## src/rtl/bus_pkg.sv

```systemverilog
// Shared opcodes, swap timing and issuer state encoding for the bus command front end.
package bus_pkg;

    localparam logic [2:0] OP_NOP     = 3'd0;
    localparam logic [2:0] OP_SWAP    = 3'd1;
    localparam logic [2:0] OP_MOVE    = 3'd2;
    localparam logic [2:0] OP_LOAD_R1 = 3'd3;
    localparam logic [2:0] OP_LOAD_R2 = 3'd4;
    localparam logic [2:0] OP_LOAD_R3 = 3'd5;

    // Cycles of forced func = 0 after a swap is issued.
    localparam int SWAP_GAP = 2;

    typedef enum logic {
        ST_READY    = 1'b0,
        ST_SWAP_GAP = 1'b1
    } issue_state_t;

    function automatic logic is_load(input logic [2:0] op);
        return (op == OP_LOAD_R1) || (op == OP_LOAD_R2) || (op == OP_LOAD_R3);
    endfunction

    function automatic logic is_legal(input logic [2:0] op);
        return op <= OP_LOAD_R3;
    endfunction

endpackage

```

## src/rtl/cmd_fifo.sv

```systemverilog
// Small synchronous FIFO; pointers carry an extra wrap bit so full/empty
// fall out of a plain compare. No pass-through: a full FIFO refuses a push
// even if a pop happens on the same edge.
module cmd_fifo #(
    parameter int DEPTH = 4,
    parameter int W     = 11
) (
    input  logic                     clk,
    input  logic                     rst_n,
    input  logic                     push,
    input  logic [W-1:0]             wdata,
    input  logic                     pop,
    output logic [W-1:0]             rdata,
    output logic                     full,
    output logic                     empty,
    output logic [$clog2(DEPTH):0]   level
);

    localparam int AW = $clog2(DEPTH);

    logic [AW:0]  wr_ptr;
    logic [AW:0]  rd_ptr;
    logic [W-1:0] mem [DEPTH];
    logic         do_push;
    logic         do_pop;

    assign level   = wr_ptr - rd_ptr;
    assign empty   = (wr_ptr == rd_ptr);
    assign full    = (level == (AW+1)'(DEPTH));
    assign do_push = push && !full;
    assign do_pop  = pop && !empty;
    assign rdata   = mem[rd_ptr[AW-1:0]];

    // Pointer advance; reset empties the FIFO.
    always_ff @(posedge clk or negedge rst_n) begin
        if (!rst_n) begin
            wr_ptr <= '0;
            rd_ptr <= '0;
        end else begin
            if (do_push) wr_ptr <= wr_ptr + 1'b1;
            if (do_pop)  rd_ptr <= rd_ptr + 1'b1;
        end
    end

    // Entry storage; contents are don't-care until written.
    always_ff @(posedge clk) begin
        if (do_push) mem[wr_ptr[AW-1:0]] <= wdata;
    end

endmodule

```

## src/rtl/bus_cmd_issuer.sv

```systemverilog
// Command front end for the tri-state register-bus controller: queues ops,
// issues one per slot on func, enforces swap spacing and drives load data
// onto the external bus in the controller's Extern cycle.
module bus_cmd_issuer
    import bus_pkg::*;
#(
    parameter int DEPTH  = 4,
    parameter int DATA_W = 8
) (
    input  logic                      Clock,
    input  logic                      Resetn,
    input  logic                      cmd_valid,
    input  logic [2:0]                cmd_op,
    input  logic [DATA_W-1:0]         cmd_data,
    output logic                      cmd_ready,
    output logic [2:0]                func,
    output logic [DATA_W-1:0]         ext_data,
    output logic                      issue,
    output logic                      err,
    output logic                      busy,
    output logic [$clog2(DEPTH):0]    level
);

    localparam int EW = 3 + DATA_W;

    logic              full;
    logic              empty;
    logic              push;
    logic              pop;
    logic              accept;
    logic [EW-1:0]     wr_entry;
    logic [EW-1:0]     head;
    logic [2:0]        head_op;
    logic [DATA_W-1:0] head_data;

    issue_state_t      state, state_n;
    logic [1:0]        gap_cnt, gap_n;
    logic              after_swap, after_n;
    logic [2:0]        func_n;
    logic              issue_n;
    logic [DATA_W-1:0] issue_data, data_n;

    assign cmd_ready = !full;
    assign accept    = cmd_valid && cmd_ready;
    // Illegal ops are consumed from the port but never stored.
    assign push      = accept && is_legal(cmd_op);
    assign wr_entry  = {cmd_op, is_load(cmd_op) ? cmd_data : {DATA_W{1'b0}}};
    assign head_op   = head[EW-1 -: 3];
    assign head_data = head[DATA_W-1:0];
    assign busy      = !empty || (state == ST_SWAP_GAP);

    cmd_fifo #(.DEPTH(DEPTH), .W(EW)) u_fifo (
        .clk   (Clock),
        .rst_n (Resetn),
        .push  (push),
        .wdata (wr_entry),
        .pop   (pop),
        .rdata (head),
        .full  (full),
        .empty (empty),
        .level (level)
    );

    // Issue decision: pop/issue in READY, hold func at 0 through the swap gap,
    // and hold back a swap in the first READY cycle after a swap.
    always_comb begin
        state_n = state;
        gap_n   = gap_cnt;
        after_n = 1'b0;
        pop     = 1'b0;
        func_n  = OP_NOP;
        issue_n = 1'b0;
        data_n  = issue_data;
        case (state)
            ST_READY: begin
                if (!empty && !(after_swap && head_op == OP_SWAP)) begin
                    pop     = 1'b1;
                    func_n  = head_op;
                    issue_n = 1'b1;
                    data_n  = head_data;
                    if (head_op == OP_SWAP) begin
                        state_n = ST_SWAP_GAP;
                        gap_n   = 2'(SWAP_GAP);
                    end
                end
            end
            ST_SWAP_GAP: begin
                gap_n = gap_cnt - 2'd1;
                if (gap_cnt == 2'd1) begin
                    state_n = ST_READY;
                    after_n = 1'b1;
                end
            end
            default: state_n = ST_READY;
        endcase
    end

    // Issuer state, registered outputs and the Extern data register.
    always_ff @(posedge Clock or negedge Resetn) begin
        if (!Resetn) begin
            state      <= ST_READY;
            gap_cnt    <= '0;
            after_swap <= 1'b0;
            func       <= OP_NOP;
            issue      <= 1'b0;
            issue_data <= '0;
            err        <= 1'b0;
            ext_data   <= '0;
        end else begin
            state      <= state_n;
            gap_cnt    <= gap_n;
            after_swap <= after_n;
            func       <= func_n;
            issue      <= issue_n;
            issue_data <= data_n;
            err        <= accept && !is_legal(cmd_op);
            // The controller samples the bus the cycle after a load issues.
            if (issue && is_load(func)) ext_data <= issue_data;
        end
    end

endmodule

```

## config.mk

```make
export PLATFORM = ihp-sg13g2
export DESIGN_NAME = bus_cmd_issuer
export DESIGN_NICKNAME = d
export VERILOG_FILES = /design/src/rtl/bus_pkg.sv /design/src/rtl/cmd_fifo.sv /design/src/rtl/bus_cmd_issuer.sv
export SDC_FILE = /design/constraint.sdc
export NUM_CORES = 1
export LEC_CHECK = 0
export BUFFER_PORTS_ARGS = -buffer_cell sg13g2_buf_1
export CORE_MARGIN = 25
export CORE_UTILIZATION = 45
export DETAILED_ROUTE_END_ITERATION = 12
export PLACE_DENSITY = 0.73
export SLEW_MARGIN = 10
export SYNTH_ARGS = -nofsm -noshare
export SYNTH_HDL_FRONTEND = slang
export SYNTH_SLANG_ARGS = --single-unit
```

## constraint.sdc

```tcl
create_clock -name Clock -period 1.7 [get_ports Clock]
set_input_delay 0.085 -clock Clock [delete_from_list [all_inputs] [get_ports Clock]]
set_output_delay 0.085 -clock Clock [all_outputs]
set_load 0.03 [all_outputs]
```

=== Yosys cells after proc, flatten, opt, wreduce, memory -nomap -nowiden ===
Memories as Yosys holds them, arrays and structs flattened.
Index checks and enable logic that the tools add are counted.

* Output and inout port bits: 18
* Bits in read-only memories: 0
* Register bits: 31
* Memories: 1
* Logic and storage cells: 64
* Memory bits (writable): 44
* Latch bits: 0

* $lt $le $gt $ge: 1
* Equal/unequal tests: 12
* Add/sub/neg operators: 4
* Bitwise logic cells: 1
* Reductions and logical operators: 19
* Divide/modulo/power cells: 0
* Shift operators: 0
* $mul: 0
* Multiplexer cells: 16

{| class="wikitable"
|+ Memory list
! name !! depth !! width !! read ports !! clocked after memory_dff !! wr ports !! RTL line !! text
|-
| u_fifo.mem || 4 || 11 || 1 || 0 || 1 || cmd_fifo.sv:23 || <nowiki>logic [W-1:0] mem [DEPTH];</nowiki>
|}

{| class="wikitable"
|+ Operators by type and width
! operator !! count
|-
| 3-bit == test (second input constant) || 5
|-
| 1-bit 2-to-1 mux || 9
|-
| 1-bit logical AND || 8
|-
| 8-bit 2-to-1 mux || 1
|-
| 3-bit by 1-bit adder with 3-bit output (second input constant) || 2
|-
| 3-bit by 2-bit == test with 1-bit output (second input constant) || 2
|-
| 3-bit 2-to-1 mux || 2
|-
| 1-bit logical OR || 5
|-
| 1-bit zero test || 4
|-
| 2-bit 2-to-1 mux || 2
|-
| 2-bit != test (second input constant) || 2
|-
| 2-bit case mux with 2 select lines || 1
|-
| 2-bit AND reduction || 2
|-
| 3-bit by 1-bit == test with 1-bit output (second input constant) || 1
|-
| 3-bit == test || 1
|-
| 3-bit less-or-equal comparator (second input constant) || 1
|-
| 3-bit subtractor || 1
|-
| 2-bit by 1-bit == test with 1-bit output (second input constant) || 1
|-
| 1-bit case mux with 2 select lines || 1
|-
| 2-bit by 1-bit subtractor with 2-bit output (second input constant) || 1
|-
| 1-bit inverter || 1
|}

=== Depth between registers and ports, before layout ===
Gate-level depths: netlist of the first run.

* Word-level depth: 8
* Depth in mapped cells: 8
* Depth with buffers taken out: 5

=== Modules after synthesis ===
A second synthesis of the first run with hierarchy kept.

* Cells, all modules: 279
* Area total of the unflattened synthesis: 6546.3 um^2

{| class="wikitable"
|+ Modules (own cells, without submodules)
! module !! cells an instance !! area each (um^2) !! times used !! seq. area each (um^2)
|-
| cmd_fifo || 153 || 4187.6 || 1 || 2449.4
|-
| bus_cmd_issuer || 126 || 2358.7 || 1 || 1224.7
|}

=== Worst setup path after synthesis of the first run ===
Ideal clock, no wire load.

* Path type: flip-flop to flip-flop
* From: reg u_fifo.rd_ptr[0]
* To: mem u_fifo.mem[3][10]
* Setup slack: 0.096 ns
* Library setup time: 0.118 ns
* Cell stages (with the launch flop): 9
* Clock period less this slack: 1.604 ns
* Required time: 1.582 ns
* Data arrival time: 1.487 ns
* Path through: dfrbpq_1 -> buf_16 -> xor2_1 -> or3_2 -> and3_1 -> buf_2 -> nand3_1 -> buf_4 -> mux2_1

* Longest elaborated chain between the ends: 8

{| class="wikitable"
|+ RTL lines
! what !! RTL line !! text
|-
| start, declared || cmd_fifo.sv:22 || <nowiki>logic [AW:0] rd_ptr;</nowiki>
|-
| start signal, assigned || cmd_fifo.sv:41 || <nowiki>if (do_pop) rd_ptr <= rd_ptr + 1'b1;</nowiki>
|-
| 3-bit subtractor (*) || cmd_fifo.sv:27 || <nowiki>assign level = wr_ptr - rd_ptr;</nowiki>
|-
| named net level[0] || bus_cmd_issuer.sv:21 || <nowiki>output logic [$clog2(DEPTH):0] level</nowiki>
|-
| 3-bit == test (*) || cmd_fifo.sv:29 || <nowiki>assign full = (level == (AW+1)'(DEPTH));</nowiki>
|-
| 1-bit zero test (*) || bus_cmd_issuer.sv:43 || <nowiki>assign cmd_ready = !full;</nowiki>
|-
| named net cmd_ready || bus_cmd_issuer.sv:15 || <nowiki>output logic cmd_ready,</nowiki>
|-
| 1-bit logical AND || bus_cmd_issuer.sv:44 || <nowiki>assign accept = cmd_valid && cmd_ready;</nowiki>
|-
| 1-bit logical AND || bus_cmd_issuer.sv:46 || <nowiki>assign push = accept && is_legal(cmd_op);</nowiki>
|-
| 1-bit logical AND (*) || cmd_fifo.sv:30 || <nowiki>assign do_push = push && !full;</nowiki>
|-
| 1-bit 2-to-1 mux (*) || cmd_fifo.sv:47 || <nowiki>if (do_push) mem[wr_ptr[AW-1:0]] <= wdata;</nowiki>
|-
| 1-bit 2-to-1 mux (implied by the code) (*) || cmd_fifo.sv:47 ||
|-
| end, declared || cmd_fifo.sv:23 ||
|}

Mark *: on every way through the listed nets, which the timed path passes. The rest lies on a longest branch.

=== Worst setup path after layout of the first run ===
* From: reg u_fifo.rd_ptr[0]
* To: reg issue_data[4]

* Longest elaborated chain between the ends: 6

{| class="wikitable"
|+ RTL lines
! what !! RTL line !! text
|-
| memory read 4 x 11 bit || -- ||
|-
| 3-bit by 1-bit == test with 1-bit output || bus_cmd_issuer.sv:76 || <nowiki>if (!empty && !(after_swap && head_op == OP_SWAP)) begin</nowiki>
|-
| 1-bit logical AND || bus_cmd_issuer.sv:76 ||
|-
| 1-bit zero test || bus_cmd_issuer.sv:76 ||
|-
| 1-bit logical AND || bus_cmd_issuer.sv:76 ||
|-
| 2-bit AND reduction (no line) || -- ||
|-
| end signal, assigned || bus_cmd_issuer.sv:115 || <nowiki>issue_data <= data_n;</nowiki>
|-
| end, declared || bus_cmd_issuer.sv:41 || <nowiki>logic [DATA_W-1:0] issue_data, data_n;</nowiki>
|}

Several ways; a longest one is shown, not always the timed one.
A chain may end at the register's enable or synchronous reset.

==> impl_metrics.tcl, run 1 <==
set metrics [dict create \
    r2r_start "u_fifo.rd_ptr[0]$_DFFE_PN0P_" \
    timing.reg2reg.setup_slack_ns 0.16 \
    cts.sinks 75 \
    power_leakage_uw 0.423 \
    syn-cell-area_mm2 0.00605 \
    seq_power_share_pct 53.9 \
    holdPathEnd "u_fifo.mem[3][9]$_DFFE_PP_" \
    taps 0 \
    p_int_uw 5410 \
    die_w_um 166 \
    pwr-share-clk_pct 16.5 \
    cp_num_cells 6 \
    skew_ns 0.00541 \
    fin_crit_ns 1.54 \
    path_cells "buf_1 -> mux4_1 -> nor2_1 -> a221oi_1 -> buf_2 -> mux2_1" \
    slowest_stage "a221oi_1" \
    avgSynthCellArea_um2 27.4 \
    endpoint_kind "flop" \
    crit_type "reg -> reg" \
    vias_per_cell 5.52 \
    clockBufferDepth 2 \
    clk_pin_slew_worst_paths_ns 0.03 \
    crit_path_start_kind "flop" \
    num_io_pins 32 \
    first_global_vias 2038 \
    synth_top_area_share_pct 60.7 \
    io_buffers 31 \
    finalSetupTns_ns 0 \
    yosys-top-cells-area "dfrbpq_1 (61%), mux2_1 (19%), mux4_1 (6.9%)" \
    cts-resized-gates 0 \
    worst_hold_slack_ns 0.0392 \
    synth_cells 221 \
    p_switching_uw 1660 \
    drive_above_1_share_pct 6.42 \
    finalHoldViolCount 0 \
    finalPower_uw 7070 \
    max_slew.worst_pin.slew_ns 0.439 \
    path_buf_inv 2 \
    status "complete, but fails checks" \
    fillers 687 \
    slew_violations 0 \
    cts_setup_buffers 0 \
    maxCapViolations 0 \
    hold_depth 2 \
    ant_nets 0 \
    drt-initial-drc-count 61 \
    place_congestion 0.473 \
    vias 1805 \
    antenna_cells 0 \
    synth_seq_cells 75 \
    setup_viol 0 \
    relSlewSlack_pct 82.5 \
    numCtsBuffers 17 \
    ys_seq_area_share_pct 60.7 \
    insertion_delay_ns 0.34 \
    slowest_delay_ns 0.29 \
    ir_worst_vdd_mv 13.3 \
    start_util_pct 46.3 \
    ys_warn_count 1 \
    grt_max_degree 17 \
    finalCritPeriodShare_pct 90.4 \
    grt.overflow.total 0 \
    tritoncts "built" \
    violations "fanout limit" \
    htreeDepth 4 \
    cp_top_family "buffers and inverters" \
    rows 30 \
    wl_mm 8.36 \
    yosysUniqueCellTypes 27 \
    cp_max_fo 8 \
    combPwrFrac_pct 29.6 \
    cts-root-buf "buf_4" \
    swShare_pct 23.4 \
    die_h_um 166 \
    holdBufCountCts 3 \
    multi_input_area_mm2 0.00215 \
    drt_first_pass_iters 4 \
    rsz0062_at_grt "no" \
    min_from "cmd_op[1]" \
    antenna_found_initial 0 \
    synth_area_leader_cell "dfrbpq_1" \
    rr_endpoint "issue_data[4]$_DFFE_PN0P_" \
    max_freq_mhz 651 \
    groute.usage.overall_pct 4.39 \
    finalNetCount 338 \
    dieArea_mm2 0.0275 \
    drc 0 \
    drv_fanout 1 \
    grt_first_pass_wirelength_mm 13.5 \
    power.density_mw_per_mm2 1010 \
    r2r_cells 6 \
    place_hpwl_mm 6.21 \
    hold_path_class "in -> reg" \
    arrival_ns 1.76 \
    syn2layout_area_growth_pct 15.7 \
    core_area_mm2 0.0131 \
    regArea_mm2 0.00367 \
    wire_per_inst_um 25.6 \
    required_ns 1.92 \
]
## worst max path at each step
stage,from,to
3_5_place_dp,u_fifo.rd_ptr[0]$_DFFE_PN0P_,issue_data[5]$_DFFE_PN0P_
4_1_cts,u_fifo.rd_ptr[0]$_DFFE_PN0P_,issue_data[4]$_DFFE_PN0P_
6_report,u_fifo.rd_ptr[0]$_DFFE_PN0P_,issue_data[4]$_DFFE_PN0P_
2_1_floorplan,u_fifo.rd_ptr[0]$_DFFE_PN0P_,u_fifo.mem[3][10]$_DFFE_PP_
3_3_place_gp,u_fifo.rd_ptr[0]$_DFFE_PN0P_,issue_data[4]$_DFFE_PN0P_
5_1_grt,u_fifo.rd_ptr[0]$_DFFE_PN0P_,issue_data[4]$_DFFE_PN0P_
## cell usage in the layout (no fill, tap or decap), drive strengths merged
cell type / count
nand3b: 2
mux2: 62
or3: 1
and4: 1
mux4: 11
and2: 13
nor2b: 3
a21oi: 2
nand3: 2
a221oi: 1
inv: 6
o21ai: 1
dfrbpq: 75
and3: 2
tiehi: 44
nor2: 4
a22oi: 1
buf: 69
nand2b: 4
nand2: 5
dlygate4sd3: 3
xor2: 6
nor3: 2
xnor2: 7
## state kept, by name, indices dropped and copies added (netlist names)
signal         count
after_swap         1
err                1
ext_data           8
func               3
gap_cnt            2
issue              1
issue_data         8
state              1
u_fifo.mem        44
u_fifo.rd_ptr      3
u_fifo.wr_ptr      3
## synth_stat cells
library cell  instances
nand2b_1              4
and3_1                2
a21oi_1               2
buf_4                 3
nor3_1                2
nand3b_1              2
buf_8                 3
nand2_1               5
tiehi                 1
xor2_1                6
nand3_1               2
and2_1               13
mux2_1               62
buf_1                 4
mux4_1               11
a22oi_1               1
nor2_1                4
a221oi_1              1
nor2b_1               3
or3_2                 1
o21ai_1               1
buf_16                1
and4_1                1
dfrbpq_1             75
xnor2_1               7
buf_2                 3
inv_1                 1
## through the flow
step                      cell area, um^2  setup WS (ns)  utilization [%]  instances
final                                7000          0.163             53.6        327
after global routing                 7000        0.00866             53.6        327
after CTS                            7000          0.128             53.6        327
after detailed placement             6540          0.147             50.0        302
after global placement               6540          0.234             50.0        302
after floorplan                      6360         0.0956                -        264
## worst reg2reg max path: stages (launching register included)
cell      delay [ns]
dfrbpq_1        0.28
buf_1           0.18
mux4_1          0.22
nor2_1          0.05
a221oi_1        0.29
buf_2           0.23
mux2_1          0.18
## logic make-up (layout without fill, tap and decap cells)
family / count (synthesis) / after routing / share of synthesized area (%)
compound gates: 5 / 5 / 0.869
xor+xnor: 13 / 13 / 3.12
buf+inv: 15 / 78 / 3.66
flops: 75 / 75 / 60.7
mux: 73 / 73 / 25.5
other cells: 1 / 44 / 0.120
simple gates: 39 / 39 / 6.00
## final cells by class
type                       instances  share of cell area, %
clock buffer                      17                   5.60
tie                               44                   4.56
timing repair buffer              55                   6.24
clock inverter                     5                  0.389
sequential                        75                   52.5
inverter                           1                 0.0777
multi-input combinational        130                   30.7
## power groups by stage
stage | logic, uW | registers [uW] | clock network, uW
floorplan | 1720 | 3840 | 0
detailed placement | 2110 | 3840 | 0
global route | 2290 | 3880 | 1260
global placement | 2070 | 3830 | 0
CTS | 2130 | 3820 | 1190
finish | 2090 | 3810 | 1170
## layer usage
layer   GRT usage, %  routed length (um)  share of wire (%)  vias up
Metal1             -                   -                  -     1019
Metal3          7.29                3840                 46        6
Metal2          10.6                4490                 54      780
Metal5             0                   0                  0        -
Metal4             0                  32               0.38        0
No activity file was read; power rests on OpenSTA's default activity.
==> run 2, diff against run 1 <==
Settings changed: BUFFER_PORTS_ARGS -buffer_cell sg13g2_buf_1 to -buffer_cell sg13g2_buf_2.
==> run 2 against run 1 <==
Against the previous run:
- the run still ends with fanout limit unresolved
- routed wire length increased by 2.1%
- cell count increased by 1.2%
- largest cell class unchanged
- clock skew decreased by 0.0022 ns
- die area unchanged
- via count increased by 1.8%
- global-route usage increased by 0.11 points
- sequential cell count unchanged
- clock power about the same
==> impl_metrics.tcl, run 2 (synthesized netlist as in run 1, its figures left out) <==
set metrics [dict create \
    drv_fanout 1 \
    maxCapViolations 0 \
    drt-metal2-wl_mm 4.72 \
    io_buffers 31 \
    start_util_pct 46.3 \
    top_layer_used "Metal4" \
    ir_worst_vdd_mv 9.89 \
    finalCritPeriodShare_pct 89.3 \
    route.metal4.wl_um 63 \
    fin_crit_ns 1.52 \
    p_switching_uw 1660 \
    insertion_delay_ns 0.33 \
    tritoncts "built" \
    required_ns 1.91 \
    seq_power_share_pct 53.4 \
    grt_first_pass_wirelength_mm 13.7 \
    drt-initial-drc-count 94 \
    fillers 673 \
    finalHoldViolCount 0 \
    violations "fanout limit" \
    power.density_mw_per_mm2 1000 \
    num_io_pins 32 \
    antenna_cells 0 \
    ant_nets 0 \
    final_cell_mix "dfrbpq_1 (75), mux2_1 (62), tiehi (44), buf_2 (33), buf_1 (20)" \
    die_w_um 166 \
    groute.usage.overall_pct 4.50 \
    crit_type "reg -> reg" \
    swShare_pct 23.3 \
    cts.sinks 75 \
    hold_path_class "in -> reg" \
    skew_ns 0.00324 \
    rows 30 \
    cp_max_fo 8 \
    vias_per_cell 5.55 \
    drc 0 \
    cts-root-buf "buf_4" \
    max_slew.worst_pin.slew_ns 0.424 \
    finalNetCount 342 \
    clockBufferDepth 2 \
    regArea_mm2 0.00367 \
    syn2layout_area_growth_pct 17.5 \
    vias 1838 \
    place_congestion 0.472 \
    htreeDepth 4 \
    clk_pin_slew_worst_paths_ns 0.03 \
    arrival_ns 1.73 \
    first_global_vias 2076 \
    cts_setup_buffers 0 \
    multi_input_area_mm2 0.00215 \
    placement.cell_area_mm2 0.00659 \
    relSlewSlack_pct 83.1 \
    drive_above_1_share_pct 15.4 \
    pwr-share-clk_pct 16.4 \
    max_freq_mhz 659 \
    crit_path_start_kind "flop" \
    dieArea_mm2 0.0275 \
    grt_max_degree 17 \
    rsz0062_at_grt "no" \
    power_leakage_uw 0.421 \
    core_area_mm2 0.0131 \
    slew_violations 0 \
    stdcell_area_mm2 0.00711 \
    taps 0 \
    status "complete, but fails checks" \
    wl_mm 8.53 \
    finalSetupTns_ns 0 \
    largest_register_ffs 44 \
    place_hpwl_mm 6.52 \
    grt.overflow.total 0 \
    p_int_uw 5460 \
    wire_per_inst_um 25.8 \
    worst_hold_slack_ns 0.0488 \
    drt_first_pass_iters 4 \
    endpoint_kind "flop" \
    wl_metal3_mm 3.75 \
    final_common_cell "dfrbpq_1" \
    numCtsBuffers 17 \
    combPwrFrac_pct 30.2 \
    setup_viol 0 \
    antenna_found_initial 0 \
    die_h_um 166 \
]
## run 2: changes by cell type in the layout (fill, tap and decap cells not counted)
cell	delta
dlygate4sd3_1	+3
buf_4	-1
buf_2	+31
buf_1	-29
## run 2: layer usage
layer,vias to the layer above,GRT usage [%]
Metal1,1031,-
Metal2,794,11.3
Metal3,13,7.14
Metal4,0,0
Metal5,-,0
## run 2: worst paths after layout
check	cells after the start	end	slack (ns)	start
min in group asynchronous	2	ext_data[3]$_DFFE_PN0P_	0.35	Resetn
worst max-delay path	6	issue_data[7]$_DFFE_PN0P_	0.18	u_fifo.rd_ptr[0]$_DFFE_PN0P_
max in group asynchronous	4	ext_data[7]$_DFFE_PN0P_	0.90	Resetn
worst min-delay path	3	u_fifo.mem[3][2]$_DFFE_PP_	0.05	cmd_data[2]
worst max register to register	6	issue_data[7]$_DFFE_PN0P_	0.18	u_fifo.rd_ptr[0]$_DFFE_PN0P_
worst min register to register	1	u_fifo.wr_ptr[2]$_DFFE_PN0P_	0.31	u_fifo.wr_ptr[2]$_DFFE_PN0P_
## run 2: area by class of cell
class                      count  share of cell area (%)
multi-input combinational    130                    30.2
inverter                       1                  0.0766
clock buffer                  17                    5.51
clock inverter                 5                   0.383
timing repair buffer          59                    7.63
sequential                    75                    51.7
tie                           44                    4.49
## run 2: timing repair
item | CTS | global route
hold endpoints to repair | 16 | 0
hold buffers | 6 | 0
gates resized for setup | 0 | 0
## run 2: power groups by stage
stage,Clock (uW),Combinational (uW),Sequential (uW)
floorplan,0,1720,3840
global placement,0,2140,3830
detailed placement,0,2170,3850
CTS,1190,2190,3820
global route,1270,2350,3880
finish,1170,2150,3810
## run 2: through the flow
stage	setup WS (ns)	total power, uW	std cells	util, %
2_1_floorplan	0.0956	5560	264	-
3_3_place_gp	0.242	5960	303	50.5
3_5_place_dp	0.184	6020	303	50.5
4_1_cts	0.171	7210	331	54.4
5_1_grt	0.0373	7500	331	54.4
6_report	0.183	7130	331	54.4
## run 2: worst max-delay path, stage by stage, from the launching register on
cell      delay, ns
dfrbpq_1       0.29
buf_1          0.17
mux4_1         0.21
nor2_1         0.05
a221oi_1       0.28
buf_2          0.23
mux2_1         0.18
==> run 3, diff against run 2 <==
Settings changed: RECOVER_POWER set to 100.
==> run 3 against run 2 <==
Against the previous run:
- the run still ends with fanout limit unresolved
- via count grew 0.33%
- hold slack is essentially flat
- utilization shrank 0.28 points
- power shrank 0.71%
- design area shrank 0.51%
- critical path type unchanged
==> impl_metrics.tcl, run 3 (synthesized netlist as in run 1, its figures left out) <==
set metrics [dict create \
    grt_max_degree 17 \
    fin_util_pct 54.1 \
    cts-resized-gates 0 \
    ir_worst_vdd_mv 13.0 \
    numCtsBuffers 17 \
    timing.reg2reg.setup_slack_ns 0.16 \
    status "complete, but fails checks" \
    drc 0 \
    drive_above_1_share_pct 9.37 \
    finalSetupTns_ns 0 \
    antenna_found_initial 0 \
    grt_util_metal4_pct 0 \
    finalHoldViolCount 0 \
    finalCritPeriodShare_pct 90.5 \
    largest_register_ffs 44 \
    first_global_vias 2076 \
    fin_crit_ns 1.54 \
    skew_ns 0.00326 \
    finalNetCount 342 \
    setup_viol 0 \
    crit_type "reg -> reg" \
    arrival_ns 1.75 \
    place_hpwl_mm 6.52 \
    antenna_cells 0 \
    grt_first_pass_wirelength_mm 13.7 \
    drv_fanout 1 \
    drt-initial-drc-count 92 \
    die_h_um 166 \
    wl_mm 8.52 \
    htreeDepth 4 \
    ant_nets 0 \
    rr_endpoint "u_fifo.mem[3][7]$_DFFE_PP_" \
    die_w_um 166 \
    clk_pin_slew_worst_paths_ns 0.03 \
    cts.sinks 75 \
    drt_first_pass_iters 4 \
    syn2layout_area_growth_pct 16.9 \
    max_slew.worst_pin.slew_ns 0.433 \
    cp-endpoint "u_fifo.mem[3][7]$_DFFE_PP_" \
    r2r_start "u_fifo.rd_ptr[0]$_DFFE_PN0P_" \
    cp_max_fo 8 \
    endpoint_kind "flop" \
    metal3_usage_pct 7.14 \
    hold_path_class "in -> reg" \
    cts-root-buf "buf_4" \
    insertion_delay_ns 0.33 \
    num_io_pins 32 \
    groute.usage.overall_pct 4.50 \
    vias_per_cell 5.57 \
    place_congestion 0.472 \
    required_ns 1.91 \
    grt.overflow.total 0 \
    use_metal2_pct 11.3 \
    max_freq_mhz 650 \
    busiest_layer "Metal2" \
    maxCapViolations 0 \
    rsz0062_at_grt "no" \
    power_leakage_uw 0.420 \
    start_util_pct 46.3 \
    taps 0 \
    dieArea_mm2 0.0275 \
    io_buffers 31 \
    vias 1844 \
    clockBufferDepth 2 \
    core_area_mm2 0.0131 \
    rows 30 \
    tritoncts "built" \
    violations "fanout limit" \
    final_common_cell "dfrbpq_1" \
    power.density_mw_per_mm2 1000 \
    crit_path_start_kind "flop" \
    cts_setup_buffers 0 \
    relSlewSlack_pct 82.7 \
    slew_violations 0 \
    final_cell_mix "dfrbpq_1 (75), mux2_1 (62), tiehi (44), buf_1 (40), buf_8 (16)" \
    wire_per_inst_um 25.7 \
    r2r_cells 6 \
    worstSetupStartpoint "u_fifo.rd_ptr[0]$_DFFE_PN0P_" \
]
==> run 3: cell count changes in the layout (fill, tap and decap cells not counted) <==
| cell | delta |
|---|---|
| buf_1 | +20 |
| buf_2 | -20 |
==> run 3: area by class of cell <==
cell class / count / area (um^2)
inverters: 1 / 5.44
clock inverters: 5 / 27.2
repair buffers: 59 / 506
fillers: 684 / 5990
clock buffers: 17 / 392
flip-flops and latches: 75 / 3670
multi-input cells: 130 / 2150
tie cells: 44 / 319
==> run 3: routing by layer <==
metal | part of all wire, % | wire length [um]
Metal2 | 55 | 4720
Metal5 | 0 | 0
Metal3 | 44 | 3740
Metal4 | 0.74 | 63
==> run 3: worst max-delay path, cell delays in order (launching register included) <==
cell and delay, ns:
dfrbpq_1 0.29, xor2_1 0.18, or3_2 0.14, and3_1 0.19, nand3_1 0.19, buf_1 0.25, mux2_1 0.18
==> run 3: worst min-delay path by stage <==
stage,start,cells past startpoint,endpoint,slack [ns]
floorplan,Resetn,0,after_swap$_DFF_PN0_,0.18
global placement,cmd_valid,2,err$_DFF_PN0_,0.26
detailed placement,cmd_valid,2,err$_DFF_PN0_,0.26
CTS,cmd_data[4],3,u_fifo.mem[0][4]$_DFFE_PP_,0.04
global route,cmd_data[4],3,u_fifo.mem[0][4]$_DFFE_PP_,0.03
finish,cmd_data[2],3,u_fifo.mem[3][2]$_DFFE_PP_,0.05
==> run 3: timing repair <==
item	4_1_cts	5_1_grt
hold endpoints to repair	16	0
hold buffers	6	0
setup endpoints to repair	0	0
==> run 3: power breakdown <==
| part | switching [uW] | internal [uW] |
|---|---|---|
| sequential | 286 | 3510 |
| clock | 451 | 717 |
| combinational | 927 | 1180 |
| total | 1660 | 5410 |
==> run 3: stage by stage <==
step / worst slack, ns / cells / total power, uW / hold WS, ns / instance area (um^2)
4_1_cts: 0.171 / 331 / 7210 / 0.0371 / 7110
3_5_place_dp: 0.184 / 303 / 6020 / 0.264 / 6590
6_report: 0.161 / 331 / 7080 / 0.0486 / 7070
3_3_place_gp: 0.242 / 303 / 5960 / 0.261 / 6590
5_1_grt: 0.0373 / 331 / 7450 / 0.0307 / 7070
2_1_floorplan: 0.0956 / 264 / 5560 / 0.179 / 6360
